`src/rtl/mm_codebreaker.sv`:
```
// ============================================================================
//  Module   : mm_codebreaker
//  Purpose  : Autonomous Mastermind guesser (4 digits x 8 colours). Each new
//             guess is the lowest code consistent with every stored
//             (guess, red, white) history entry.
//  Ports    : clk, resetn (sync, active-low), start (new game pulse)
//             guess[11:0] / guess_valid / guess_ready : guess handshake
//             fb_valid / fb_red[2:0] / fb_white[2:0]  : feedback input
//             guess_count[3:0], busy, solved, fail    : status
//  Options  : MM_CODEBREAKER_OPENER_EN - first guess is the fixed opener
//             12'h240 instead of a searched code.
//  Revision : 1.0 - initial release
// ============================================================================
`default_nettype none

module mm_codebreaker #(
  parameter int MAX_GUESSES = 8
) (
  input  logic        clk,
  input  logic        resetn,
  input  logic        start,
  output logic [11:0] guess,
  output logic        guess_valid,
  input  logic        guess_ready,
  input  logic        fb_valid,
  input  logic [2:0]  fb_red,
  input  logic [2:0]  fb_white,
  output logic [3:0]  guess_count,
  output logic        busy,
  output logic        solved,
  output logic        fail
);

  typedef enum logic [2:0] {
    ST_IDLE    = 3'd0,
    ST_SEARCH  = 3'd1,
    ST_OFFER   = 3'd2,
    ST_WAIT_FB = 3'd3,
    ST_SOLVED  = 3'd4,
    ST_FAIL    = 3'd5
  } state_t;

  localparam logic [3:0]  MAX_CNT  = 4'(MAX_GUESSES);
  localparam logic [11:0] LAST_CODE = 12'hFFF;
  localparam logic [11:0] OPENER    = 12'h240;

  state_t      state, state_next;
  logic [11:0] candidate;
  logic [3:0]  hidx;      // history entry being checked
  logic [3:0]  hist_n;    // number of stored (guess, feedback) entries

  // Full 4-bit addressable history; only the first MAX_GUESSES are used.
  logic [11:0] hist_guess [0:15];
  logic [2:0]  hist_red   [0:15];
  logic [2:0]  hist_white [0:15];

  logic [2:0]  sc_red, sc_white;
  logic        match, last_entry, accept_cand, out_of_codes;

  // Red = positional matches; white = colour-overlap total minus red.
  function automatic logic [5:0] score(input logic [11:0] a, input logic [11:0] b);
    logic [2:0] red, total, ca, cb;
    red   = 3'd0;
    total = 3'd0;
    for (int i = 0; i < 4; i++)
      if (a[3*i +: 3] == b[3*i +: 3]) red = red + 3'd1;
    for (int c = 0; c < 8; c++) begin
      ca = 3'd0;
      cb = 3'd0;
      for (int i = 0; i < 4; i++) begin
        if (a[3*i +: 3] == 3'(c)) ca = ca + 3'd1;
        if (b[3*i +: 3] == 3'(c)) cb = cb + 3'd1;
      end
      total = total + ((ca < cb) ? ca : cb);
    end
    return {red, total - red};
  endfunction

  always_comb begin
    {sc_red, sc_white} = score(candidate, hist_guess[hidx]);
    match       = (sc_red == hist_red[hidx]) && (sc_white == hist_white[hidx]);
    last_entry  = (hidx == hist_n - 4'd1);
    accept_cand = (hist_n == 4'd0) || (match && last_entry);
    // No higher code exists to resume from after a failed guess of FFF.
    out_of_codes = (guess_count == MAX_CNT) || (guess == LAST_CODE);
  end

  // ---------------------------------------------------------------- FSM
  always_ff @(posedge clk) begin
    if (!resetn) state <= ST_IDLE;
    else         state <= state_next;
  end

  always_comb begin
    state_next  = state;
    guess_valid = 1'b0;
    busy        = 1'b0;
    case (state)
      ST_SEARCH: begin
        busy = 1'b1;
        if (accept_cand)                    state_next = ST_OFFER;
        else if (candidate == LAST_CODE)    state_next = ST_FAIL;
      end
      ST_OFFER: begin
        busy        = 1'b1;
        guess_valid = 1'b1;
        if (guess_ready) state_next = ST_WAIT_FB;
      end
      ST_WAIT_FB: begin
        busy = 1'b1;
        if (fb_valid) begin
          if (fb_red == 3'd4)    state_next = ST_SOLVED;
          else if (out_of_codes) state_next = ST_FAIL;
          else                   state_next = ST_SEARCH;
        end
      end
      default: ;
    endcase
    if (start) state_next = ST_SEARCH;
  end

  // ---------------------------------------------------------- datapath
  always_ff @(posedge clk) begin
    if (!resetn) begin
      candidate   <= 12'h000;
      hidx        <= 4'd0;
      hist_n      <= 4'd0;
      guess       <= 12'h000;
      guess_count <= 4'd0;
      solved      <= 1'b0;
      fail        <= 1'b0;
    end else if (start) begin
      candidate   <= 12'h000;
      hidx        <= 4'd0;
      hist_n      <= 4'd0;
      guess_count <= 4'd0;
      solved      <= 1'b0;
      fail        <= 1'b0;
    end else begin
      case (state)
        ST_SEARCH: begin
          if (hist_n == 4'd0) begin
`ifdef MM_CODEBREAKER_OPENER_EN
            guess <= OPENER;
`else
            guess <= candidate;
`endif
          end else if (match) begin
            if (last_entry) guess <= candidate;
            else            hidx  <= hidx + 4'd1;
          end else begin
            hidx <= 4'd0;
            if (candidate == LAST_CODE) fail      <= 1'b1;
            else                        candidate <= candidate + 12'd1;
          end
        end
        ST_OFFER: begin
          if (guess_ready) guess_count <= guess_count + 4'd1;
        end
        ST_WAIT_FB: begin
          if (fb_valid) begin
            hist_n <= hist_n + 4'd1;
            hidx   <= 4'd0;
            if (fb_red == 3'd4)    solved <= 1'b1;
            else if (out_of_codes) fail   <= 1'b1;
            else begin
`ifdef MM_CODEBREAKER_OPENER_EN
              // The opener skipped the search, so nothing below it is rejected yet.
              candidate <= (hist_n == 4'd0) ? 12'h000 : guess + 12'd1;
`else
              candidate <= guess + 12'd1;
`endif
            end
          end
        end
        default: ;
      endcase
    end
  end

  // History storage needs no reset: entries beyond hist_n are never read.
  always_ff @(posedge clk) begin
    if (resetn && !start) begin
      if (state == ST_OFFER && guess_ready)
        hist_guess[hist_n] <= guess;
      if (state == ST_WAIT_FB && fb_valid) begin
        hist_red[hist_n]   <= fb_red;
        hist_white[hist_n] <= fb_white;
      end
    end
  end

endmodule

`default_nettype wire

```
`config.mk`:
```
export PLATFORM = asap7
export DESIGN_NAME = mm_codebreaker
export DESIGN_NICKNAME = d
export VERILOG_FILES = /design/src/rtl/mm_codebreaker.sv
export SDC_FILE = /design/constraint.sdc
export NUM_CORES = 1
export LEC_CHECK = 0
export BUFFER_PORTS_ARGS = -buffer_cell BUFx4_ASAP7_75t_R
export CAP_MARGIN = 0
export CORE_MARGIN = 2
export CORE_UTILIZATION = 26
export CORNER = BC
export CTS_CLUSTER_DIAMETER = 50
export DETAILED_ROUTE_END_ITERATION = 10
export PLACE_DENSITY = 0.45
export SLEW_MARGIN = 20
export SYNTH_ARGS = -nofsm -noshare
export SYNTH_HDL_FRONTEND = slang
export SYNTH_SLANG_ARGS = --single-unit
```
`constraint.sdc`:
```
# times in ps, capacitances in fF
create_clock -name clk -period 609 [get_ports clk]
set_input_delay 121.8 -clock clk [delete_from_list [all_inputs] [get_ports clk]]
set_output_delay 121.8 -clock clk [all_outputs]
set_load 0.5 [all_outputs]
```
# Word level (Yosys, flattened, before mapping)
# Memories as Yosys holds them, arrays and structs flattened. A register that Yosys moved wholly into a read port is not among the register bits.
# Cells that the tools add are included.
totals:
  ff_bits: 41
  ramBits: 288
  output_inout_bits: 20
  wordCells: 324
  mem_count: 3
mem_list:
  columns: ["memory", "depth", "width", "rd", "rd_clocked_by_memory_dff", "write_ports", "line", "text"]
  rows:
  - ["hist_guess", 16, 12, 1, 1, 1, "53", "logic [11:0] hist_guess [0:15];"]
  - ["hist_red", 16, 3, 1, 1, 1, "54", "logic [2:0] hist_red [0:15];"]
  - ["hist_white", 16, 3, 1, 1, 1, "55", "logic [2:0] hist_white [0:15];"]
op_classes:
  add_sub_neg: 65
  n_lt_le_gt_ge: 8
  n_eq_ne: 84
  n_mux: 120
  bitwise: 2
  n_reduce_logical: 33
ops:
  columns: ["operator", "n"]
  rows:
  - ["$mux 3", 65]
  - ["$add 3x1->3 const B", 51]
  - ["$mux 12", 9]
  - ["$eq 3x3->1 const B", 33]
  - ["$eq 3x2->1 const B", 18]
  - ["$mux 4", 10]
  - ["$mux 1", 32]
  - ["$eq 3x1->1 const B", 9]
  - ["$add 12x1->12 const B", 2]
  - ["$eq 12x12->1 const B", 2]
  - ["$logic_not 3->1", 8]
  - ["$lt 3x3->1", 8]
  - ["$pmux 12 s2", 1]
  - ["$add 3x3->3", 7]
  - ["$eq 3x3->1", 6]
  - ["$ne 2x2->1 const B", 9]
  - ["$reduce_and 4->1", 4]
  - ["$reduce_and 7->1", 2]
  - ["$add 4x1->4 const B", 3]
  - ["$ne 3x3->1 const B", 4]
  - ["$pmux 3 s3", 1]
  - ["$pmux 4 s2", 1]
  - ["$reduce_bool 2->1", 3]
  - ["$logic_and 1x1->1", 5]
  - ["16 further kinds", 19]

# Depth between registers and ports, before layout
# Gate-level depths: netlist of the first run.
logic_depth:
  word_depth: 25
  mapped_depth: 32
  mapped_depth_nobuf: 26

# Worst setup path after synthesis of the first run
# OpenSTA, ideal clock, no wires.
synth_path:
  path_kind: "register to register"
  from: "register (tool-made name)"
  to: "register guess[11]"
  setup_time_ps: 10.1
  arrival_time_ps: 681.7
  setup_slack_ps: -82.8
  path_stages_with_launch: 30
  cell_sequence: "DFFHQNx1 -> INVx2 -> BUFx6f -> BUFx6f -> BUFx3 -> AO21x1 -> AOI22x1 -> AND3x1 -> NOR2x1 -> INVx1 -> AND3x1 -> FAx1 -> OR2x2 -> AO22x1 -> AO21x1 -> FAx1 -> INVx1 -> FAx1 -> INVx1 -> FAx1 -> AO21x1 -> XNOR2x2 -> XNOR2x2 -> XNOR2x2 -> XNOR2x2 -> AO21x1 -> BUFx6f -> AND2x4 -> BUFx6f -> OA211x2"
synth_lines:
  columns: ["item", "line", "text"]
  rows:
  - ["end signal: assignment", "146", "guess <= candidate;"]
  - ["end signal: assignment", "149", "if (last_entry) guess <= candidate;"]
  - ["end: declaration", "22", "output logic [11:0] guess,"]

==> flow_metrics.env, run 1 <==
export IMPL_status="finished with violations"
export IMPL_violations="negative setup slack"
export IMPL_clkPwrFrac_pct=32.4
export IMPL_area_growth_syn_to_layout_pct=17.31
export IMPL_drt_wl_total_um=7859
export IMPL_synth_area_um2=276.5
export IMPL_io_buffers=30
export IMPL_clk_latency_ps=74
export IMPL_combinationalPowerShare_pct=28.7
export IMPL_regArea_um2=97.13
export IMPL_drt_iter0_drc=494
export IMPL_cts_root_buffer_cell="BUFx8"
export IMPL_die_w_um=36.61
export IMPL_clk_path_buf_depth=3
export IMPL_async_flop_share_pct=0
export IMPL_grt_usage_pct=6.699
export IMPL_synth_cell_types=47
export IMPL_grt_pass1_wl_um=11320
export IMPL_fin_crit_sh_pct=115.9
export IMPL_firstDrtPassIters=4
export IMPL_rsz0062_at_grt="true"
export IMPL_drive_gt1_share_pct=43.79
export IMPL_seqPwrFrac_pct=38.9
export IMPL_via_per_inst=7.477
export IMPL_finalWeightedCongestion=0.5622
export IMPL_yosys_most_used_dff="DFFHQNx1"
export IMPL_dpl_cell_count=2743
export IMPL_stdcell_count=2813
export IMPL_htreeDepth=1
export IMPL_vias=21030
export IMPL_num_fill_cells=4749
export IMPL_hold_path_class="flip-flop to flip-flop"
export IMPL_leakage_nw=257.7
export IMPL_worst_pin_slew_ps=198.4
export IMPL_crit_type="flip-flop to flip-flop"
export IMPL_wl_per_cell_um=2.794
export IMPL_worst_slew_margin_rel_pct=38.01
export IMPL_vdd_drop_max_mv=2.295
export IMPL_grt_pass1_vias=18690
export IMPL_cap_violations=0
export IMPL_final_common_cell="NAND2x1"
export IMPL_reg2reg_setup_slack_ps=-97
export IMPL_p_int_w=0.001595
export IMPL_cts_tree="done"
export IMPL_arrival_ps=767
export IMPL_ios=31
export IMPL_die_area_um2=1341
export IMPL_avgSynthCellArea_um2=0.1248
export IMPL_finalCriticalPeriod_ps=705.7
export IMPL_core_area_um2=1053
export IMPL_start_util_pct=26.26
export IMPL_worstSetupEndpointType="flip-flop"
export IMPL_ys_ff_latch=333
export IMPL_switchingPower_w=0.0006079
export IMPL_power_density_nw_per_um2=6791
export IMPL_clk_pin_slew_ps=14
export IMPL_grt_overflow=0
export IMPL_worstPathMaxFanout=8
export IMPL_path_common_cell="XNOR2x2"
export IMPL_syn_inst=2216
export IMPL_final_core_util_pct=30.80
export IMPL_cpPeakStageDelay_ps=58
export IMPL_fp_dieH_um=36.61
export IMPL_total_power_w=0.002203
export IMPL_skew_ps=9.129
export IMPL_antenna_left=0
export IMPL_ys_warn_count=1
export IMPL_fp_row_count=120
export IMPL_hold_buffers=0
export IMPL_clkSinkCount=333
export IMPL_fin_nets=2528
export IMPL_max_freq_mhz=1417
export IMPL_final_cell_mix="NAND2x1 (352), BUFx3 (344), DFFHQNx1 (332)"
export IMPL_ys_seq_area_share_pct=35.11
export IMPL_slew_viol_final=0
export IMPL_final_setup_viol_count=36
export IMPL_cts_buffers=20
export IMPL_whs_ps=42.60
export IMPL_multi_input_area_um2=162.5
export IMPL_switching_share_pct=27.59
export IMPL_synth_nets=2246
export IMPL_post_place_ws_ps=-108.7
export IMPL_hold_viol=0
export IMPL_crit_required_ps=670
export IMPL_antenna_cells=0
export IMPL_drc=0
export IMPL_cp_slowest_cell="DFFHQNx3"
export IMPL_critPathLaunchType="flip-flop"
export IMPL_grt_max_degree=50
export IMPL_fin_ws_ps=-96.68
export IMPL_post_dp_hpwl_um=5420
-- layer usage --
| layer | share of wire (%) | vias to the layer above | routed length, um | track usage, % |
|---|---|---|---|---|
| M6 | 0 | 0 | 0 | 0 |
| M4 | 6.8 | 89 | 534 | 1.359 |
| M1 | - | 8102 | - | - |
| M5 | 1.7 | 0 | 132 | 0.8253 |
| M7 | 0 | - | 0 | 0 |
| M3 | 49 | 919 | 3822 | 13.75 |
| M2 | 43 | 11920 | 3370 | 16.43 |
-- critical path, delay by kind of cell (launching register included) --
| kind | cells | cell delay [ps] |
|---|---|---|
| AOI/OAI and AO/OA | 9 | 176 |
| xor gates and xnor gates | 7 | 175 |
| adders and majority gates | 3 | 105 |
| buffers and inverters | 6 | 105 |
| and+or+nand+nor | 3 | 64 |
| DFF | 1 | 58 |
-- power by group through the flow --
stage,sequential [W],combinational (W),clock (W)
after floorplan,0.000884,0.000428,0
after global placement,0.000885,0.000582,0
after detailed placement,0.000886,0.000585,0
after CTS,0.000857,0.000613,0.000724
after global routing,0.000856,0.000655,0.000748
final,0.000856,0.000632,0.000715
-- flip-flops by register name, summed over array words and instances, names as in the netlist, named ones only --
register and count:
guess 12, hist_n 4, hist_red 48, solved 1, guess_count 4, hidx 4, hist_white 48, fail 1
candidate 12, hist_guess 192, state 3
-- stage by stage --
stage / instance area (um2) / TNS [ps]
2_1_floorplan: 277.5 / -2384
3_3_place_gp: 308.5 / -3808
3_5_place_dp: 308.5 / -3620
4_1_cts: 321.4 / -2929
5_1_grt: 324.4 / -3727
6_report: 324.4 / -3227
-- synth_stat cells, drive strengths merged (7+ instances only) --
library cell  instances  area share, %
DFFHQN              333             35
MAJ                  11           0.52
AND4                  8           0.31
AOI21                13           0.55
XNOR2                47            2.7
NAND2               354             11
AND3                109            3.5
NOR3                  8           0.46
AO21                190            6.0
OA211                76            3.2
OR3                 101            3.2
XOR2                 11           0.64
AO221                12           0.63
BUF                 165            4.6
AO32                 15           0.63
INV                 124            2.0
OR4                  18           0.67
FA                   19            1.4
AOI211                7           0.44
AO22                 30            1.4
OR2                  18           0.57
AOI22                14           0.74
NOR2                 49            1.6
OA21                289             11
OAI21                22           0.93
AND2                142            4.5
-- what timing repair did --
action,4_1_cts,5_1_grt
gates cloned,7,3
gates resized for setup,54,25
pin swaps,31,32
endpoints found under the setup margin,36,36
setup buffers,11,14
-- final cells by class --
class | instances | share of cell area [%]
clock buffer | 33 | 2.661
clock inverter | 3 | 0.1573
inverter | 124 | 1.735
multi-input combinational | 1595 | 50.08
sequential | 333 | 29.94
tap | 301 | 2.706
timing repair buffer | 424 | 12.72
-- worst paths after layout --
kind	startpoint	end	depth (start not counted)
setup / recovery	flip-flop	flip-flop	28
hold reg to reg	fail	fail	1
setup reg to reg	flip-flop	flip-flop	28
hold / removal	fail	fail	1
-- cells by family after synthesis --
logic type / count (synthesis) / share of synthesized area, %
buf+inv: 289 / 6.601
fa+ha+maj: 30 / 1.924
simple gates: 820 / 26.56
compound gates: 686 / 26.44
flops: 333 / 35.11
xor+xnor: 58 / 3.364
No activity file was read; power rests on OpenSTA's default activity.
==> inputs of run 2 (changes only) <==
--- a/config.mk
+++ b/config.mk
@@ -8,12 +8,12 @@
 export BUFFER_PORTS_ARGS = -buffer_cell BUFx4_ASAP7_75t_R
 export CAP_MARGIN = 0
 export CORE_MARGIN = 2
-export CORE_UTILIZATION = 26
+export CORE_UTILIZATION = 45
 export CORNER = BC
 export CTS_CLUSTER_DIAMETER = 50
 export DETAILED_ROUTE_END_ITERATION = 10
-export PLACE_DENSITY = 0.45
-export SLEW_MARGIN = 20
+export GPL_TIMING_DRIVEN = 0
+export PLACE_DENSITY = 0.67
 export SYNTH_ARGS = -nofsm -noshare
 export SYNTH_HDL_FRONTEND = slang
 export SYNTH_SLANG_ARGS = --single-unit
==> flow_metrics.env, run 2 (same netlist as run 1, synthesis figures left out) <==
export IMPL_vdd_drop_max_mv=3.138
export IMPL_fp_dieH_um=28.79
export IMPL_cpPeakStageDelay_ps=46
export IMPL_grt_pass1_vias=18110
export IMPL_skew_ps=7.848
export IMPL_rsz0062_at_grt="true"
export IMPL_cts_root_buffer_cell="BUFx8"
export IMPL_crit_required_ps=669
export IMPL_status="finished with violations"
export IMPL_reg2reg_setup_slack_ps=-115
export IMPL_core_area_um2=607.7
export IMPL_clk_path_buf_depth=3
export IMPL_crit_type="flip-flop to flip-flop"
export IMPL_worst_pin_slew_ps=90.77
export IMPL_antenna_cells=0
export IMPL_io_buffers=27
export IMPL_vias=20700
export IMPL_m3_wirelength_um=3520
export IMPL_final_setup_viol_count=36
export IMPL_largest_register="hist_guess"
export IMPL_antenna_left=0
export IMPL_grtUsagem2_pct=22.42
export IMPL_worstSetupEndpointType="flip-flop"
export IMPL_seqPwrFrac_pct=40.6
export IMPL_die_area_um2=828.8
export IMPL_combinationalPowerShare_pct=28.1
export IMPL_grt_overflow=0
export IMPL_clkPwrFrac_pct=31.3
export IMPL_m4_usage_pct=1.911
export IMPL_drt_iter0_drc=469
export IMPL_final_cell_mix="NAND2x1 (351), DFFHQNx1 (332), OA21x2 (289)"
export IMPL_grt_max_degree=26
export IMPL_drt_wl_total_um=6965
export IMPL_worst_slew_margin_rel_pct=71.63
export IMPL_path_common_cell="AO21x1"
export IMPL_violations="negative setup slack"
export IMPL_critPathLaunchType="flip-flop"
export IMPL_cts_tree="done"
export IMPL_hold_path_class="flip-flop to flip-flop"
export IMPL_die_w_um=28.79
export IMPL_via_per_inst=8.224
export IMPL_wl_per_cell_um=2.767
export IMPL_grt_pass1_wl_um=10260
export IMPL_largest_reg_flops=192
export IMPL_fin_ws_ps=-114.8
export IMPL_cap_violations=0
export IMPL_wl_m2_um=2650
export IMPL_m3_usage_pct=20.67
export IMPL_fin_nets=2353
export IMPL_firstDrtPassIters=4
export IMPL_fin_crit_sh_pct=118.8
export IMPL_worstPathMaxFanout=8
export IMPL_grt_busiest_layer="M2"
export IMPL_clkSinkCount=333
export IMPL_max_freq_mhz=1382
export IMPL_finalWeightedCongestion=0.6117
export IMPL_area_growth_syn_to_layout_pct=9.200
export IMPL_clk_pin_slew_ps=14
export IMPL_clk_latency_ps=72
export IMPL_ios=31
export IMPL_drc=0
export IMPL_cts_buffers=19
export IMPL_place_area_um2=285.5
export IMPL_p_int_w=0.001505
export IMPL_start_util_pct=45.51
export IMPL_dr_wl_m4_um=617
export IMPL_leakage_nw=232.7
export IMPL_hold_viol=0
export IMPL_slew_viol_final=0
export IMPL_finalCriticalPeriod_ps=723.8
export IMPL_switching_share_pct=28.53
export IMPL_power_density_nw_per_um2=6972
export IMPL_fp_row_count=91
export IMPL_final_core_util_pct=49.70
export IMPL_crit_family="compound AO/OA/AOI/OAI gates"
export IMPL_top_regs="hist_guess (192), hist_red (48), hist_white (48)"
export IMPL_drive_gt1_share_pct=39.70
export IMPL_arrival_ps=783
export IMPL_critPathBufInv=10
export IMPL_post_dp_hpwl_um=5178
export IMPL_whs_ps=43.32
export IMPL_hold_buffers=0
export IMPL_switchingPower_w=0.0006007
export IMPL_final_area_um2=302.0
export IMPL_cp_slowest_cell="DFFHQNx2"
export IMPL_htreeDepth=1
export IMPL_grt_usage_pct=9.688
export IMPL_final_common_cell="NAND2x1"
## run 2: area by class of cell
class                   count  area (um2)
clock buffers              27       7.421
flip-flops and latches    333       97.12
well taps                 182       5.307
inverters                 124       5.540
repair buffers             87       8.486
clock inverters             6      0.7582
plain buffers             164       14.77
fillers                  3063       305.7
multi-input cells        1594       162.6
## run 2: final timing paths
path,startpoint,endpoint,depth (start not counted)
min,fail,fail,1
max,flip-flop,guess[2],33
min reg2reg,fail,fail,1
max reg2reg,flip-flop,guess[2],33
## run 2: power by group through the flow
stage               Sequential (W)  Combinational [W]  Clock, W
global placement          0.000885           0.000483         0
floorplan                 0.000884           0.000428         0
global route              0.000855           0.000609  0.000682
CTS                       0.000856           0.000549  0.000661
finish                    0.000855           0.000591  0.000660
detailed placement        0.000885           0.000489         0
## run 2: what timing repair did
item,CTS,global route
gates resized for setup,56,17
gates cloned,4,2
setup endpoints to repair,36,36
pin swaps,42,21
setup buffers,35,19
## run 2: through the flow
stage                     TNS (ps)  cells  setup WS, ps  power, W
after floorplan              -2384   2216        -75.79  0.001312
after global placement       -5245   2425        -155.0  0.001368
after detailed placement     -5365   2425        -158.4  0.001374
after CTS                    -3590   2496        -107.5  0.002066
after global routing         -4551   2517        -132.5  0.002146
final                        -3946   2517        -114.8  0.002106
## run 2: metal layers
metal  share of wire (%)  vias up
M4                   8.9      120
M5                   2.5        0
M6                     0        0
M2                    38    11710
M7                     0        -
M1                     -     7748
M3                    51     1126
## run 2: worst reg2reg max path, delay by kind of cell, from the launching register on
kind                       cells  stage delay [ps]
DFF                            1               46
adders and majority gates      3              106
AOI/OAI and AO/OA              9              166
xor gates and xnor gates       4               96
and+or+nand+nor                7              147
buffers and inverters         10              154
==> inputs of run 3 (changes only) <==
--- a/config.mk
+++ b/config.mk
@@ -7,13 +7,14 @@
 export LEC_CHECK = 0
 export BUFFER_PORTS_ARGS = -buffer_cell BUFx4_ASAP7_75t_R
 export CAP_MARGIN = 0
-export CORE_MARGIN = 2
+export CORE_MARGIN = 0.75
 export CORE_UTILIZATION = 45
 export CORNER = BC
 export CTS_CLUSTER_DIAMETER = 50
 export DETAILED_ROUTE_END_ITERATION = 10
 export GPL_TIMING_DRIVEN = 0
-export PLACE_DENSITY = 0.67
+export PLACE_DENSITY = 0.65
+export RECOVER_POWER = 100
 export SYNTH_ARGS = -nofsm -noshare
 export SYNTH_HDL_FRONTEND = slang
 export SYNTH_SLANG_ARGS = --single-unit
==> constraint.sdc (replaced) <==
# times in ps, capacitances in fF
create_clock -name clk -period 683 [get_ports clk]
set_input_delay 136.6 -clock clk [delete_from_list [all_inputs] [get_ports clk]]
set_output_delay 136.6 -clock clk [all_outputs]
set_load 0.5 [all_outputs]
==> flow_metrics.env, run 3 (same netlist as run 1, synthesis figures left out) <==
export IMPL_status="finished with violations"
export IMPL_violations="negative setup slack"
export IMPL_worst_pin_slew_ps=76.00
export IMPL_cts_root_buffer_cell="BUFx8"
export IMPL_max_freq_mhz=1380
export IMPL_crit_type="flip-flop to flip-flop"
export IMPL_htreeDepth=1
export IMPL_fin_nets=2343
export IMPL_io_buffers=27
export IMPL_arrival_ps=790
export IMPL_clk_path_buf_depth=3
export IMPL_worstSetupEndpointType="flip-flop"
export IMPL_combinationalPowerShare_pct=28.0
export IMPL_post_dp_hpwl_um=5196
export IMPL_clkPwrFrac_pct=30.7
export IMPL_seqPwrFrac_pct=41.3
export IMPL_switching_share_pct=28.62
export IMPL_die_w_um=26.29
export IMPL_stdcell_count=2508
export IMPL_cpPeakStageDelay_ps=42
export IMPL_hold_buffers=0
export IMPL_final_area_um2=300.5
export IMPL_largest_reg_flops=192
export IMPL_firstDrtPassIters=4
export IMPL_num_fill_cells=3096
export IMPL_clk_latency_ps=72
export IMPL_antenna_cells=0
export IMPL_critPathLaunchType="flip-flop"
export IMPL_leakage_nw=231.0
export IMPL_grt_usage_pct=11.79
export IMPL_worst_slew_margin_rel_pct=76.25
export IMPL_slew_viol_final=0
export IMPL_finalWeightedCongestion=0.6158
export IMPL_hold_path_class="flip-flop to flip-flop"
export IMPL_hold_viol=0
export IMPL_crit_family="XOR/XNOR gates"
export IMPL_switchingPower_w=0.0005279
export IMPL_finalCriticalPeriod_ps=724.8
export IMPL_post_place_ws_ps=-87.92
export IMPL_rsz0062_at_grt="true"
export IMPL_power_density_nw_per_um2=6139
export IMPL_worstPathMaxFanout=7
export IMPL_fin_ws_ps=-41.78
export IMPL_fin_setup_tns_ps=-1250
export IMPL_drt_iter0_drc=476
export IMPL_drc=0
export IMPL_top_regs="hist_guess (192), hist_red (48), hist_white (48)"
export IMPL_die_area_um2=691.1
export IMPL_cap_violations=0
export IMPL_antenna_left=0
export IMPL_skew_ps=7.288
export IMPL_via_per_inst=8.234
export IMPL_crit_required_ps=749
export IMPL_fp_dieH_um=26.29
export IMPL_final_common_cell="NAND2x1"
export IMPL_clk_pin_slew_ps=15
export IMPL_fp_row_count=91
export IMPL_dpl_cell_count=2425
export IMPL_drt_wl_total_um=7023
export IMPL_cts_tree="done"
export IMPL_critPathBufInv=7
export IMPL_grt_max_degree=25
export IMPL_grt_overflow=0
export IMPL_fin_crit_sh_pct=106.1
export IMPL_area_growth_syn_to_layout_pct=8.652
export IMPL_largest_register="hist_guess"
export IMPL_vdd_drop_max_mv=2.294
export IMPL_p_int_w=0.001316
export IMPL_path_common_cell="XNOR2x2"
export IMPL_final_cell_mix="NAND2x1 (350), DFFHQNx1 (332), OA21x2 (289)"
export IMPL_wl_per_cell_um=2.800
export IMPL_core_area_um2=607.7
export IMPL_vias=20650
export IMPL_cp_slowest_cell="DFFHQNx2"
export IMPL_grt_pass1_wl_um=10280
export IMPL_ios=31
export IMPL_clkSinkCount=333
export IMPL_start_util_pct=45.51
export IMPL_cts_buffers=19
export IMPL_drive_gt1_share_pct=39.29
export IMPL_final_setup_viol_count=36
export IMPL_grt_pass1_vias=18100
export IMPL_place_area_um2=285.4
-- run 3: layout make-up --
| type | instances | area [um2] | area share [%] |
|---|---|---|---|
| sequential | 333 | 97.12 | 32.32 |
| timing repair buffer | 78 | 7.538 | 2.509 |
| buffer | 162 | 14.45 | 4.809 |
| multi-input combinational | 1595 | 162.9 | 54.21 |
| tap | 182 | 5.307 | 1.766 |
| inverter | 124 | 5.540 | 1.844 |
| clock buffer | 28 | 7.042 | 2.344 |
| clock inverter | 6 | 0.5832 | 0.1941 |
-- run 3: per-stage QoR --
step / hold WS (ps) / utilization (%) / power, W
3_5_place_dp: 42.95 / 46.97 / 0.001224
3_3_place_gp: 42.30 / 46.97 / 0.001220
6_report: 41.41 / 49.45 / 0.001845
5_1_grt: 44.94 / 49.45 / 0.001884
2_1_floorplan: 35.34 / - / 0.001170
4_1_cts: 43.18 / 49.20 / 0.001823
-- run 3: path summary, 6_finish.rpt --
check                                 to  depth (start not counted)  slack, ps  startpoint
worst max-delay path            guess[7]                         32        -42   flip-flop
worst min-delay path                fail                          1         41        fail
worst max register to register  guess[7]                         32        -42   flip-flop
worst min register to register      fail                          1         41        fail
-- run 3: power by group through the flow --
stage          clock (W)  combinational [W]  sequential (W)
2_1_floorplan          0           0.000382        0.000788
3_3_place_gp           0           0.000431        0.000789
3_5_place_dp           0           0.000435        0.000789
4_1_cts         0.000569           0.000491        0.000764
5_1_grt         0.000589           0.000533        0.000762
6_report        0.000566           0.000516        0.000762
-- run 3: worst reg2reg max path, delay by kind of cell (launching register included) --
kind	cells	stage delay, ps
buf+inv	7	116
compound gates	8	157
fa+ha+maj	3	106
simple gates	7	125
flops	1	42
xor+xnor	7	175
-- run 3: timing repair --
action / CTS / global route
endpoints found under the setup margin: 36 / 36
cloned: 6 / 0
pin swaps: 53 / 25
setup buffers: 32 / 14
resized for setup: 66 / 4
-- run 3: per-layer routing --
| layer | track usage [%] | share of wire, % | wire, um |
|---|---|---|---|
| M2 | 27.73 | 39 | 2738 |
| M3 | 25.42 | 51 | 3550 |
| M4 | 2.191 | 8.8 | 617 |
| M5 | 1.427 | 1.6 | 114 |
| M6 | 0 | 0.028 | 2 |
| M7 | 0 | 0 | 0 |
